<file path="config.mk">
export PLATFORM = ihp-sg13g2
export DESIGN_NAME = uart_rx
export DESIGN_NICKNAME = d
export VERILOG_FILES = /design/src/rtl/uart_pkg.sv /design/src/rtl/uart_sync.sv /design/src/rtl/uart_rx.sv
export SDC_FILE = /design/constraint.sdc
export NUM_CORES = 1
export LEC_CHECK = 0
export CAP_MARGIN = 20
export CORE_UTILIZATION = 46
export DETAILED_ROUTE_END_ITERATION = 6
export DONT_BUFFER_PORTS = 1
export GPL_TIMING_DRIVEN = 0
export HOLD_SLACK_MARGIN = 0.05
export PLACE_DENSITY_LB_ADDON = 0.25
export SYNTH_ARGS = -nofsm -noshare
export SYNTH_HDL_FRONTEND = slang
export SYNTH_SLANG_ARGS = --single-unit
</file>
<file path="constraint.sdc">
create_clock -name clock -period 1.4 [get_ports clock]
set_input_delay 0.14 -clock clock [delete_from_list [all_inputs] [get_ports clock]]
set_output_delay 0.14 -clock clock [all_outputs]
set_load 0.005 [all_outputs]
</file>
<file path="src/rtl/uart_pkg.sv">
// Shared definitions for the host-link UART receiver and transmitter.
// Contents: receiver state type, data-bit count, stop-bit count, and a 2-of-3 majority helper.
// No ports; imported with `import uart_pkg::*;`.
package uart_pkg;

  localparam int UART_DATA_BITS = 8;
  // The transmitter sends this many stop bits. The receiver checks the first one only.
  localparam int UART_STOP_BITS = 1;

  typedef enum logic [2:0] {
    RX_IDLE      = 3'd0,
    RX_START     = 3'd1,
    RX_DATA      = 3'd2,
    RX_STOP      = 3'd3,
    RX_WAIT_IDLE = 3'd4
  } uart_rx_state_t;

  function automatic logic maj3(input logic a, input logic b, input logic c);
    return (a & b) | (a & c) | (b & c);
  endfunction

endpackage

</file>
<file path="src/rtl/uart_sync.sv">
// Two-flop synchroniser that brings an asynchronous level into the clock domain.
// Latency: 2 cycles. Backpressure: none.
// Ports: clock, reset (sync, active-high), d_in (async), d_out (synchronised).
// RESET_VAL sets the value both flops take on reset.
module uart_sync #(
  parameter logic RESET_VAL = 1'b1
) (
  input  logic clock,
  input  logic reset,
  input  logic d_in,
  output logic d_out
);

  logic meta_q, meta_d;
  logic sync_q, sync_d;

  always_comb begin
    meta_d = d_in;
    sync_d = meta_q;
  end

  always_ff @(posedge clock) begin
    if (reset) begin
      meta_q <= RESET_VAL;
      sync_q <= RESET_VAL;
    end else begin
      meta_q <= meta_d;
      sync_q <= sync_d;
    end
  end

  assign d_out = sync_q;

endmodule

</file>
<file path="src/rtl/uart_rx.sv">
// 8N1 UART receiver, LSB first. It delivers a byte with a one-cycle rx_ready strobe, or a one-cycle ferr strobe when framing fails.
// Latency: rx_ready/ferr is high in the cycle after the stop-bit sample, which is t0 + 19*CLOCK_PER_HALF_BIT (+1 with majority voting).
// Backpressure: none. rdata holds the byte until the next good frame.
// Ports: clock, reset (sync, active-high), rxd_orig (async line, idle high),
//        rx_ready (pulse), rdata[7:0] (last good byte), ferr (pulse).
// Option: define UART_RX_MAJORITY_EN to take a 2-of-3 vote around every bit centre.
module uart_rx
  import uart_pkg::*;
#(
  parameter int CLOCK_PER_HALF_BIT = 10
) (
  input  logic       clock,
  input  logic       reset,
  input  logic       rxd_orig,
  output logic       rx_ready,
  output logic [7:0] rdata,
  output logic       ferr
);

  localparam int CW = $clog2(2 * CLOCK_PER_HALF_BIT);
  localparam logic [CW-1:0] BIT_LOAD = CW'(2 * CLOCK_PER_HALF_BIT - 1);
`ifdef UART_RX_MAJORITY_EN
  // The vote finishes at centre+1, so the first interval is one cycle longer.
  // Later intervals keep that same offset.
  localparam logic [CW-1:0] HALF_LOAD = CW'(CLOCK_PER_HALF_BIT);
`else
  localparam logic [CW-1:0] HALF_LOAD = CW'(CLOCK_PER_HALF_BIT - 1);
`endif

  logic rxs;

  uart_sync #(.RESET_VAL(1'b1)) u_sync (
    .clock (clock),
    .reset (reset),
    .d_in  (rxd_orig),
    .d_out (rxs)
  );

  logic samp;

`ifdef UART_RX_MAJORITY_EN
  // rxs history: hist1 is one cycle old and hist2 is two cycles old.
  // Together with rxs they form the voting window.
  logic hist1_q, hist1_d;
  logic hist2_q, hist2_d;

  always_comb begin
    hist1_d = rxs;
    hist2_d = hist1_q;
    samp    = maj3(rxs, hist1_q, hist2_q);
  end

  always_ff @(posedge clock) begin
    if (reset) begin
      hist1_q <= 1'b1;
      hist2_q <= 1'b1;
    end else begin
      hist1_q <= hist1_d;
      hist2_q <= hist2_d;
    end
  end
`else
  assign samp = rxs;
`endif

  uart_rx_state_t state_q, state_d;
  logic [CW-1:0]  cnt_q, cnt_d;
  logic [2:0]     idx_q, idx_d;
  logic [7:0]     shreg_q, shreg_d;
  logic [7:0]     rdata_q, rdata_d;
  logic           rdy_q, rdy_d;
  logic           ferr_q, ferr_d;
  logic           tick;

  assign tick = (cnt_q == '0);

  always_comb begin
    state_d = state_q;
    cnt_d   = cnt_q;
    idx_d   = idx_q;
    shreg_d = shreg_q;
    rdata_d = rdata_q;
    rdy_d   = 1'b0;
    ferr_d  = 1'b0;

    unique case (state_q)
      RX_IDLE: begin
        if (!rxs) begin
          state_d = RX_START;
          cnt_d   = HALF_LOAD;
        end
      end

      RX_START: begin
        if (tick) begin
          if (samp) begin
            // The line went high again before the start-bit centre.
            // Treat the low pulse as a glitch.
            state_d = RX_IDLE;
          end else begin
            state_d = RX_DATA;
            idx_d   = '0;
            cnt_d   = BIT_LOAD;
          end
        end else begin
          cnt_d = cnt_q - 1'b1;
        end
      end

      RX_DATA: begin
        if (tick) begin
          shreg_d[idx_q] = samp;
          cnt_d          = BIT_LOAD;
          if (idx_q == 3'(UART_DATA_BITS - 1)) begin
            state_d = RX_STOP;
          end else begin
            idx_d = idx_q + 1'b1;
          end
        end else begin
          cnt_d = cnt_q - 1'b1;
        end
      end

      RX_STOP: begin
        if (tick) begin
          // Return to idle at the stop-bit centre.
          // This lets a start edge at the end of the stop bit be caught.
          if (samp) begin
            rdata_d = shreg_q;
            rdy_d   = 1'b1;
            state_d = RX_IDLE;
          end else begin
            ferr_d  = 1'b1;
            state_d = RX_WAIT_IDLE;
          end
        end else begin
          cnt_d = cnt_q - 1'b1;
        end
      end

      RX_WAIT_IDLE: begin
        // Wait for the line to go high so a break does not look like a stream of zero frames.
        if (rxs) begin
          state_d = RX_IDLE;
        end
      end

      default: state_d = RX_IDLE;
    endcase
  end

  always_ff @(posedge clock) begin
    if (reset) begin
      state_q <= RX_IDLE;
      cnt_q   <= '0;
      idx_q   <= '0;
      shreg_q <= '0;
      rdata_q <= '0;
      rdy_q   <= 1'b0;
      ferr_q  <= 1'b0;
    end else begin
      state_q <= state_d;
      cnt_q   <= cnt_d;
      idx_q   <= idx_d;
      shreg_q <= shreg_d;
      rdata_q <= rdata_d;
      rdy_q   <= rdy_d;
      ferr_q  <= ferr_d;
    end
  end

  assign rx_ready = rdy_q;
  assign rdata    = rdata_q;
  assign ferr     = ferr_q;

endmodule

</file>
<file path="ihp-sg13g2_excerpts/config.mk">
# Some lines of ihp-sg13g2/config.mk
# The design's config.mk overrides what is set with ?=.
export DONT_USE_CELLS += \
sg13g2_lgcp_1 \
sg13g2_sighold \
sg13g2_slgcp_1 \
sg13g2_dfrbp_2
export IO_PLACER_V ?= Metal2
export IO_PLACER_H ?= Metal3
export CORE_MARGIN ?= 17.5
export PLACE_DENSITY ?= 0.65
export MIN_ROUTING_LAYER    ?= Metal2
export MAX_ROUTING_LAYER    ?= Metal5
</file>
<file path="ihp-sg13g2_excerpts/tech.lef">
# Some lines of ihp-sg13g2/lef/sg13g2_tech.lef
LAYER Metal2
  TYPE ROUTING ;
  DIRECTION VERTICAL ;
  PITCH 0.48 ;
  WIDTH 0.20 ;
END Metal2
LAYER Metal3
  TYPE ROUTING ;
  DIRECTION HORIZONTAL ;
  PITCH 0.42 ;
  WIDTH 0.20 ;
END Metal3
LAYER Metal4
  TYPE ROUTING ;
  DIRECTION VERTICAL ;
  PITCH 0.48 ;
  WIDTH 0.20 ;
END Metal4
LAYER Metal5
  TYPE ROUTING ;
  DIRECTION HORIZONTAL ;
  PITCH 0.42 ;
  WIDTH 0.20 ;
END Metal5
# Some lines of ihp-sg13g2/lef/sg13g2_stdcell.lef
SITE CoreSite
  CLASS CORE ;
  SIZE 0.48 BY 3.78 ;
END CoreSite
</file>
<file path="ihp-sg13g2_excerpts/setRC.tcl">
# Some lines of ihp-sg13g2/setRC.tcl
# Resistance in kohm and capacitance in pF, per um of wire. Final timing uses extracted values instead.
set_layer_rc -layer Metal2 -resistance 2.53519E-03 -capacitance 1.69121E-04
set_layer_rc -layer Metal3 -resistance 1.54329E-03 -capacitance 1.82832E-04
set_layer_rc -layer Metal4 -resistance 6.31424E-04 -capacitance 1.66454E-04
set_layer_rc -layer Metal5 -resistance 6.84051E-04 -capacitance 8.57431E-05
set_wire_rc -signal -resistance 2.07259E-03 -capacitance 1.73072E-04
set_wire_rc -clock -resistance 2.48603E-03 -capacitance 1.44812E-04
</file>
<file path="ihp-sg13g2_excerpts/cells.lib">
/* Parts of the Liberty data used for synthesis and timing (excerpt, values as in the source). It
   holds, for a selection of cell families, the type with the most instances after synthesis of the
   first run. Some cells of the worst setup path after layout of the first run are included. Some of
   that path's arcs have their delay table, in full. Other cells, attributes and tables are omitted.
   */
/* ihp-sg13g2/lib/sg13g2_stdcell_typ_1p20V_25C.lib */
library (sg13g2_stdcell_typ_1p20V_25C) {
  delay_model : table_lookup;
  capacitive_load_unit (1,pf);
  leakage_power_unit : "1pW";
  time_unit : "1ns";
  voltage_unit : "1V";
  nom_temperature : 25;
  nom_voltage : 1.2;
  operating_conditions (sg13g2_stdcell_typ_1p20V_25C) {
    process : 1;
    temperature : 25;
    voltage : 1.2;
  }
  lu_table_template (TIMING_DELAY_7x7ds1) {
    variable_1 : input_net_transition;
    variable_2 : total_output_net_capacitance;
  }
  cell (sg13g2_a21oi_1) {
    area : 9.072;
    cell_leakage_power : 114.477;
    pin (Y) {
      direction : "output";
      function : "!((A1*A2)+B1)";
    }
    pin (A1) {
      direction : "input";
      capacitance : 0.00301392;
    }
    pin (A2) {
      direction : "input";
      capacitance : 0.00304949;
    }
    pin (B1) {
      direction : "input";
      capacitance : 0.00287829;
    }
  }
  cell (sg13g2_dfrbpq_1) {
    area : 48.9888;
    cell_leakage_power : 510.516;
    pin (Q) {
      direction : "output";
      function : "IQ";
      timing () {
        related_pin : "CLK";
        timing_sense : non_unate;
        timing_type : rising_edge;
        cell_rise (TIMING_DELAY_7x7ds1) {
          index_1 ("0.0186, 0.0966, 0.174, 0.3294, 0.6408, 1.263, 2.5074");
          index_2 ("0.001, 0.0234, 0.039, 0.0648, 0.108, 0.18, 0.3");
          values ( \
            "0.156312, 0.221556, 0.264872, 0.336742, 0.456284, 0.655461, 0.98727", \
            "0.193883, 0.259702, 0.303134, 0.374646, 0.494267, 0.693571, 1.02603", \
            "0.219552, 0.28525, 0.328671, 0.400172, 0.519756, 0.718981, 1.05283", \
            "0.258003, 0.323679, 0.367198, 0.438686, 0.558207, 0.75734, 1.0894", \
            "0.313349, 0.378983, 0.422406, 0.494019, 0.613563, 0.812697, 1.14462", \
            "0.389671, 0.455303, 0.498808, 0.570266, 0.689911, 0.889149, 1.22102", \
            "0.492522, 0.55849, 0.601935, 0.673454, 0.793027, 0.992345, 1.32417" \
          );
        }
      }
    }
    pin (CLK) {
      direction : "input";
      capacitance : 0.00276968;
    }
    pin (D) {
      direction : "input";
      capacitance : 0.00141962;
    }
    pin (RESET_B) {
      direction : "input";
      capacitance : 0.00508666;
    }
    ff (IQ,IQN) {
      clear : "RESET_B'";
      clocked_on : "CLK";
      next_state : "D";
    }
  }
  cell (sg13g2_nand2_1) {
    area : 7.2576;
    cell_leakage_power : 81.2456;
    pin (Y) {
      direction : "output";
      function : "!(A*B)";
      timing () {
        related_pin : "B";
        timing_sense : negative_unate;
        timing_type : combinational;
        cell_fall (TIMING_DELAY_7x7ds1) {
          index_1 ("0.0186, 0.0966, 0.174, 0.3294, 0.6408, 1.263, 2.5074");
          index_2 ("0.001, 0.0234, 0.039, 0.0648, 0.108, 0.18, 0.3");
          values ( \
            "0.0350609, 0.128175, 0.191859, 0.297118, 0.473446, 0.766725, 1.25585", \
            "0.0596944, 0.16506, 0.229528, 0.335047, 0.5114, 0.805367, 1.2942", \
            "0.0739712, 0.196359, 0.264002, 0.370969, 0.547623, 0.84148, 1.33094", \
            "0.0923331, 0.247586, 0.323694, 0.43819, 0.618674, 0.913244, 1.40263", \
            "0.116725, 0.327295, 0.421046, 0.55329, 0.750662, 1.05624, 1.54838", \
            "0.151386, 0.445147, 0.56843, 0.735453, 0.970356, 1.31214, 1.83084", \
            "0.202186, 0.606791, 0.781096, 1.00635, 1.30755, 1.72415, 2.31785" \
          );
        }
      }
    }
    pin (A) {
      direction : "input";
      capacitance : 0.00288593;
    }
    pin (B) {
      direction : "input";
      capacitance : 0.00297812;
    }
  }
  cell (sg13g2_nor2_1) {
    area : 7.2576;
    cell_leakage_power : 82.9235;
    pin (Y) {
      direction : "output";
      function : "!(A+B)";
    }
    pin (A) {
      direction : "input";
      capacitance : 0.00304068;
    }
    pin (B) {
      direction : "input";
      capacitance : 0.00291906;
    }
  }
  cell (sg13g2_o21ai_1) {
    area : 9.072;
    cell_leakage_power : 126.64;
    pin (Y) {
      direction : "output";
      function : "!((A1+A2)*B1)";
    }
    pin (A1) {
      direction : "input";
      capacitance : 0.00337155;
    }
    pin (A2) {
      direction : "input";
      capacitance : 0.0033406;
    }
    pin (B1) {
      direction : "input";
      capacitance : 0.00320963;
    }
  }
}
</file>
======== Cells and area after synthesis of the first run, for the excerpt's cell types ========
instances and area
  cell                           number  area (um2)
  dfrbpq_1                       31      1518.7
  a21oi_1                        19      172.4
  nand2_1                        18      130.6
  nor2_1                         14      101.6
  o21ai_1                        9       81.6
  types not in the excerpt (24)  94      1016.0
  all cells                      185     3020.9

======== Worst setup path after layout of the first run, arc by arc ========
Extracted parasitics: loads include the wires, and delays are computed at the effective capacitance, not at the whole load.
start of the path
  kind .................................... flip-flop to flip-flop
  launch clock arrival .................... 0.2136 ns
arc by arc
  cell      timing arc  edges       input wire delay (ns)  input transition (ns)  output load (pF)  arc delay (ns)
  dfrbpq_1  CLK->Q      rise->rise  0.0000                 0.0354                 0.0090            0.1876
  buf_8     A->X        rise->rise  0.0000                 0.0461                 0.0154            0.0748
  buf_1     A->X        rise->rise  0.0002                 0.0223                 0.0395            0.1616
  inv_2     A->Y        rise->fall  0.0004                 0.1658                 0.0317            0.1126
  nor4_2    B->Y        fall->rise  0.0002                 0.0879                 0.0050            0.1527
  buf_2     A->X        rise->rise  0.0000                 0.1098                 0.0192            0.1258
  buf_8     A->X        rise->rise  0.0003                 0.0515                 0.0095            0.0752
  buf_2     A->X        rise->rise  0.0000                 0.0200                 0.0387            0.1142
  nand2_1   B->Y        rise->fall  0.0005                 0.0875                 0.0056            0.0784
  a21oi_1   A1->Y       fall->rise  0.0000                 0.0492                 0.0048            0.0801
end of the path
  data arrival time ....................... 1.3784 ns
  data required time ...................... 1.4829 ns
  setup slack ............................. 0.1045 ns

==> flow_summary.yaml, run 1 <==
final_layout:
  multi_input_area_um2: 1330
  fin_area_um2: 3500
  drive_gt1_share_pct: 10.5
  n_fill_cell: 359
  area_delta_synth_final_pct: 15.7
  stdcell_count: 238
  seq_area_um2: 1520
  nNetsFinal: 242
  diodes: 0
clocking:
  clk_pin_slew_ns: 0.04
  clkSinkCount: 31
  cts_root_buffer: "buf_4"
  cts_buffer_depth: 2
  cts_buffers: 9
  clk_latency_ns: 0.22
  h-tree-depth: 3
  cts_tree: "built"
drt:
  wl_per_cell_um: 19.5
  firstDrtPassIters: 4
  antenna_left: 0
  num_vias: 1368
  drt_iter0_drc: 61
  vias_per_cell: 5.75
  wirelength_mm: 4.65
  drc_errors: 0
setup_path:
  critPathKind: "reg -> reg"
  startpoint: "state_q[0]"
  end_kind: "register"
  worstPathMaxFanout: 8
  cp-start-kind: "register"
  r2r-start: "state_q[0]"
  cp.arrival_ns: 1.38
  crit_required_ns: 1.48
die:
  die_area_um2: 13500
  core-area_um2: 6400
  die_h_um: 116
  tapCellCount: 0
  io_pins: 13
  start_util_pct: 47.2
  die_x_um: 116
  fp-row-count: 21
logic_synthesis:
  synth_top_area_share_pct: 50.3
  synth_area_um2: 3020
  synthFlopType: "dfrbpq_1"
  ys_warn_count: 1
  seq_area_frac_synth_pct: 50.3
  synth_top_cells_by_count: "31 x dfrbpq_1, 19 x a21oi_1, 18 x nand2_1"
  ys_types: 29
  synth_area_leaders: "dfrbpq_1 50%, a21oi_1 5.7%, nand2_1 4.3%"
  ys_ff_latch: 31
  yosys.area.top_type: "dfrbpq_1"
  syn_area_per_cell_um2: 16.3
  yosysMostFrequentCell: "dfrbpq_1"
  syn_inst: 185
place:
  post-dp-hpwl_mm: 3.49
  place_area_um2: 3300
  gp_congestion: 0.451
  post-place-ws_ns: -0.209
  dp_cells: 224
  io_buffers: 0
sta:
  rsz0062_at_grt: "no"
  setup_ws_ns: 0.105
  setup_viol: 0
  max_freq_mhz: 772
  drv_fanout: 0
  clock_skew_ns: 0.00730
  tns_ns: 0
  worst_slew_pin_slew_ns: 0.337
  finalCriticalPeriod_ns: 1.30
  slew_headroom_pct: 86.5
  fin_crit_sh_pct: 92.5
  finalMaxSlewViolations: 0
  hold_violations: 0
power:
  power_mw: 1.74
  p_per_area_nw_per_um2: 498
  peakVddDrop_v: 0.00344
  p_leak_nw: 196
job:
  drv_cap: 0
run_status:
  status: "finished, final reports clean"
global_routing:
  grt_pass1_wl_mm: 7.94
  gr-total-overflow: 0
  grt_pass1_vias: 1366
  grt_max_degree: 9
  grt_use_total_pct: 5.25
  antenna_found_initial: 0
worst_hold_path:
  worstHoldStart: "reset"
  hp-class: "in -> reg"
## final cells by class
class                   count  share of cell area, %
inverters                   8                   1.30
clock buffers               9                   3.74
multi-input cells         135                   38.0
repair buffers             13                   3.32
plain buffers              10                   3.58
clock inverters             1                  0.156
flip-flops and latches     31                   43.4
tie cells                  31                   6.43
## critical path: stages (launching register included)
cell and delay (ns):
dfrbpq_1 0.19, buf_8 0.07, buf_1 0.16, inv_2 0.11, nor4_2 0.15, buf_2 0.13, buf_8 0.08, buf_2 0.11
nand2_1 0.08, a21oi_1 0.08
## where the power goes
part	switching [mW]	internal [mW]
sequential	0.00593	1.21
clock	0.199	0.236
combinational	0.0613	0.0341
## repair_timing
| item | 4_1_cts | 5_1_grt |
|---|---|---|
| pin swaps | 1 | 1 |
| gates resized for setup | 1 | 3 |
| setup buffers | 2 | 1 |
| endpoints found under the setup margin | 7 | 12 |
| hold buffers | 1 | 0 |
| gates cloned | 0 | 0 |
| endpoints found under the hold margin | 1 | 0 |
## metrics by stage
step           hold slack [ns]  utilization, %
6_report                0.0761            54.6
5_1_grt                 0.0635            54.6
4_1_cts                 0.0636            54.3
3_5_place_dp             0.250            51.6
3_3_place_gp             0.250            50.6
2_1_floorplan            0.245               -
## cell families after synthesis
| kind of cell | share of synthesized area (%) |
|---|---|
| AND/OR/NAND/NOR | 27.9 |
| other | 0.240 |
| flip-flops | 50.3 |
| AO/OA/AOI/OAI | 11.8 |
| buffers and inverters | 5.59 |
| multiplexers | 4.20 |
## per-layer routing
metal / wire length [um] / global-route usage [%] / up-vias
Metal5: 0 / 0 / -
Metal4: 97 / 0 / 0
Metal3: 2130 / 8.35 / 18
Metal2: 2420 / 13.3 / 605
Metal1: - / - / 745
## flip-flops by register name, indices dropped and copies added (netlist names)
register       cells
rdata              8
shreg_q            8
cnt_q              5
idx_q              3
state_q            3
ferr               1
rx_ready           1
u_sync.d_out       1
u_sync.meta_q      1
## worst paths after layout
kind	to	slack [ns]	depth (start not counted)
worst max-delay path	rdata[2]	0.10	9
worst min-delay path	state_q[1]	0.08	2
worst max register to register	rdata[2]	0.10	9
worst min register to register	u_sync.d_out	0.29	1
## layout by cell type (no fill, tap or decap), drive strengths merged, types with 8 or more instances in the layout
| master | n |
|---|---|
| inv | 9 |
| dfrbpq | 31 |
| nand3 | 12 |
| o21ai | 9 |
| nor2b | 8 |
| nor2 | 14 |
| nand2b | 10 |
| nand2 | 19 |
| a21oi | 19 |
| tiehi | 31 |
| buf | 31 |
(Power assumes the default switching activity.)
==> run 2, diff against run 1 <==
SYNTH_HIERARCHICAL = 1   (was unset)
==> flow_summary.yaml, run 2 <==
logic_synthesis:
  ys_ff_latch: 31
  synthFlopType: "dfrbpq_1"
  yosys.area.top_type: "dfrbpq_1"
  synth_area_um2: 3020
  syn_inst: 187
  syn_area_per_cell_um2: 16.2
  synth_area_leaders: "dfrbpq_1 50%, a21oi_1 6.3%, mux2_1 6.0%"
  ys_types: 29
  ys_warn_count: 4
  seq_area_frac_synth_pct: 50.2
  yosysMostFrequentCell: "dfrbpq_1"
  synth_top_cells_by_count: "31 x dfrbpq_1, 23 x nand2_1, 21 x a21oi_1"
  synth_top_area_share_pct: 50.2
run_status:
  status: "finished, final reports clean"
clocking:
  cts_tree: "built"
  cts_buffers: 9
  h-tree-depth: 3
  cts_root_buffer: "buf_4"
  postCtsSetupBuffers: 0
  clk_pin_slew_ns: 0.04
  clk_latency_ns: 0.22
  clkSinkCount: 31
  cts_buffer_depth: 2
setup_path:
  crit_cells: 6
  end_kind: "register"
  path_delay_family: "simple AND/OR/NAND/NOR gates"
  crit_required_ns: 1.50
  worstPathCellList: "buf_1 -> or3_1 -> buf_4 -> nor4_2 -> nor2b_1 -> mux2_1"
  cp_num_buf_inv: 2
  critPathSlowestCell: "nor4_2"
  cp-start-kind: "register"
  critPathKind: "reg -> reg"
  crit_path_max_incr_delay_ns: 0.23
  cp.arrival_ns: 1.38
  rr_worst_depth: 6
  worstPathMaxFanout: 8
  r2r_slack_ns: 0.12
  r2r_end: "shreg_q[7]"
  r2r-start: "cnt_q[0]"
job:
  drv_cap: 0
place:
  post-dp-hpwl_mm: 3.58
  io_buffers: 0
  gp_congestion: 0.467
  dp_cells: 226
  place_area_um2: 3310
drt:
  wl_per_cell_um: 19.9
  wirelength_mm: 4.74
  drt_iter0_drc: 66
  metal2_length_mm: 2.43
  metal4WireLength_um: 85
  drc_errors: 0
  metal3_length_mm: 2.22
  vias_per_cell: 5.81
  firstDrtPassIters: 4
  antenna_left: 0
  num_vias: 1382
sta:
  finalMaxSlewViolations: 0
  rsz0062_at_grt: "no"
  hold_violations: 0
  worst_slew_pin_slew_ns: 0.289
  tns_ns: 0
  fin_crit_sh_pct: 91.6
  setup_viol: 0
  finalCriticalPeriod_ns: 1.28
  max_freq_mhz: 779
  slew_headroom_pct: 88.5
  drv_fanout: 0
  clock_skew_ns: 0.00358
die:
  fp-row-count: 21
  die_x_um: 116
  tapCellCount: 0
  io_pins: 13
  start_util_pct: 47.3
  core-area_um2: 6400
  die_area_um2: 13500
  die_h_um: 116
final_layout:
  nNetsFinal: 242
  stdcell_count: 238
  fin_area_um2: 3480
  diodes: 0
  area_delta_synth_final_pct: 14.9
  final_cell_mix: "31 x dfrbpq_1, 31 x tiehi, 23 x nand2_1"
  drive_gt1_share_pct: 6.30
  n_fill_cell: 366
global_routing:
  grt-busiest-layer: "Metal2"
  gr-total-overflow: 0
  grt_util_metal4_pct: 0
  grt_pass1_wl_mm: 8.27
  gr-usage-metal2_pct: 13.6
  grt_use_total_pct: 5.46
  grt_pass1_vias: 1439
  grt_max_degree: 9
  antenna_found_initial: 0
  use_metal3_pct: 8.82
power:
  p_per_area_nw_per_um2: 505
  peakVddDrop_v: 0.00906
  power_mw: 1.76
  p_leak_nw: 193
worst_hold_path:
  holdPathStages: 3
  worstHoldStart: "reset"
  hold_end: "shreg_q[0]"
  hp-class: "in -> reg"
==> run 2: cell count changes after synthesis, moves of 4 or more <==
cell / previous run / this run
nand2_1: 18 / 23
nand4_1: 6 / 2
nand2b_1: 10 / 0
nor4_1: 2 / 8
nor2_1: 14 / 10
buf_1: 5 / 9
nor2b_1: 8 / 12
==> run 2: layer usage <==
layer,vias up,share of wire [%]
Metal3,27,47
Metal5,-,0
Metal1,752,-
Metal2,603,51
Metal4,0,1.8
==> run 2: worst register-to-register path, stage by stage (launching register included) <==
cell	delay, ns
dfrbpq_1	0.18
buf_1	0.14
or3_1	0.18
buf_4	0.09
nor4_2	0.23
nor2b_1	0.18
mux2_1	0.17
==> run 2: per-stage QoR <==
| step | hold slack [ns] | worst slack (ns) | util [%] |
|---|---|---|---|
| floorplan | 0.245 | 0.300 | - |
| global placement | 0.247 | 0.180 | 50.5 |
| detailed placement | 0.248 | 0.108 | 51.7 |
| CTS | 0.180 | 0.0958 | 54.3 |
| global route | 0.177 | 0.0137 | 54.3 |
| finish | 0.179 | 0.117 | 54.3 |
==> run 2: cell families (layout without fill, tap and decap cells) <==
kind of cell           Yosys count  after routing  synth area share (%)
AO/OA/AOI/OAI                   36             36                  11.5
flip-flops                      31             31                  50.2
AND/OR/NAND/NOR                 91             91                  28.0
buffers and inverters           17             39                  3.90
multiplexers                    10             10                  6.00
other                            2             31                 0.480
==> run 2: report_power, final <==
part	switching, mW	total (mW)	internal (mW)
sequential	0.00888	1.22	1.21
combinational	0.0740	0.113	0.0387
clock	0.192	0.428	0.236
==> run 2: area by class of cell <==
type | instances | area (um^2) | area share (%)
Sequential cell | 31 | 1520 | 43.7
Multi-Input combinational cell | 137 | 1370 | 39.5
Tie cell | 31 | 225 | 6.47
Clock buffer | 9 | 131 | 3.76
Timing Repair Buffer | 12 | 105 | 3.03
Buffer | 10 | 79.8 | 2.30
Inverter | 7 | 38.1 | 1.10
Clock inverter | 1 | 5.44 | 0.157
==> run 2: worst max-delay path by stage <==
stage	startpoint	end	slack, ns
after floorplan	cnt_q[0]	shreg_q[7]	0.30
after global placement	cnt_q[0]	shreg_q[7]	0.18
after detailed placement	cnt_q[0]	shreg_q[7]	0.11
after CTS	cnt_q[0]	shreg_q[7]	0.1
after global routing	cnt_q[0]	shreg_q[4]	0.01
final	cnt_q[0]	shreg_q[7]	0.12
==> run 2: repair_timing <==
action | CTS | global route
endpoints found under the hold margin | 2 | 0
setup endpoints to repair | 0 | 1
gates resized for setup | 0 | 0
hold buffers | 2 | 0
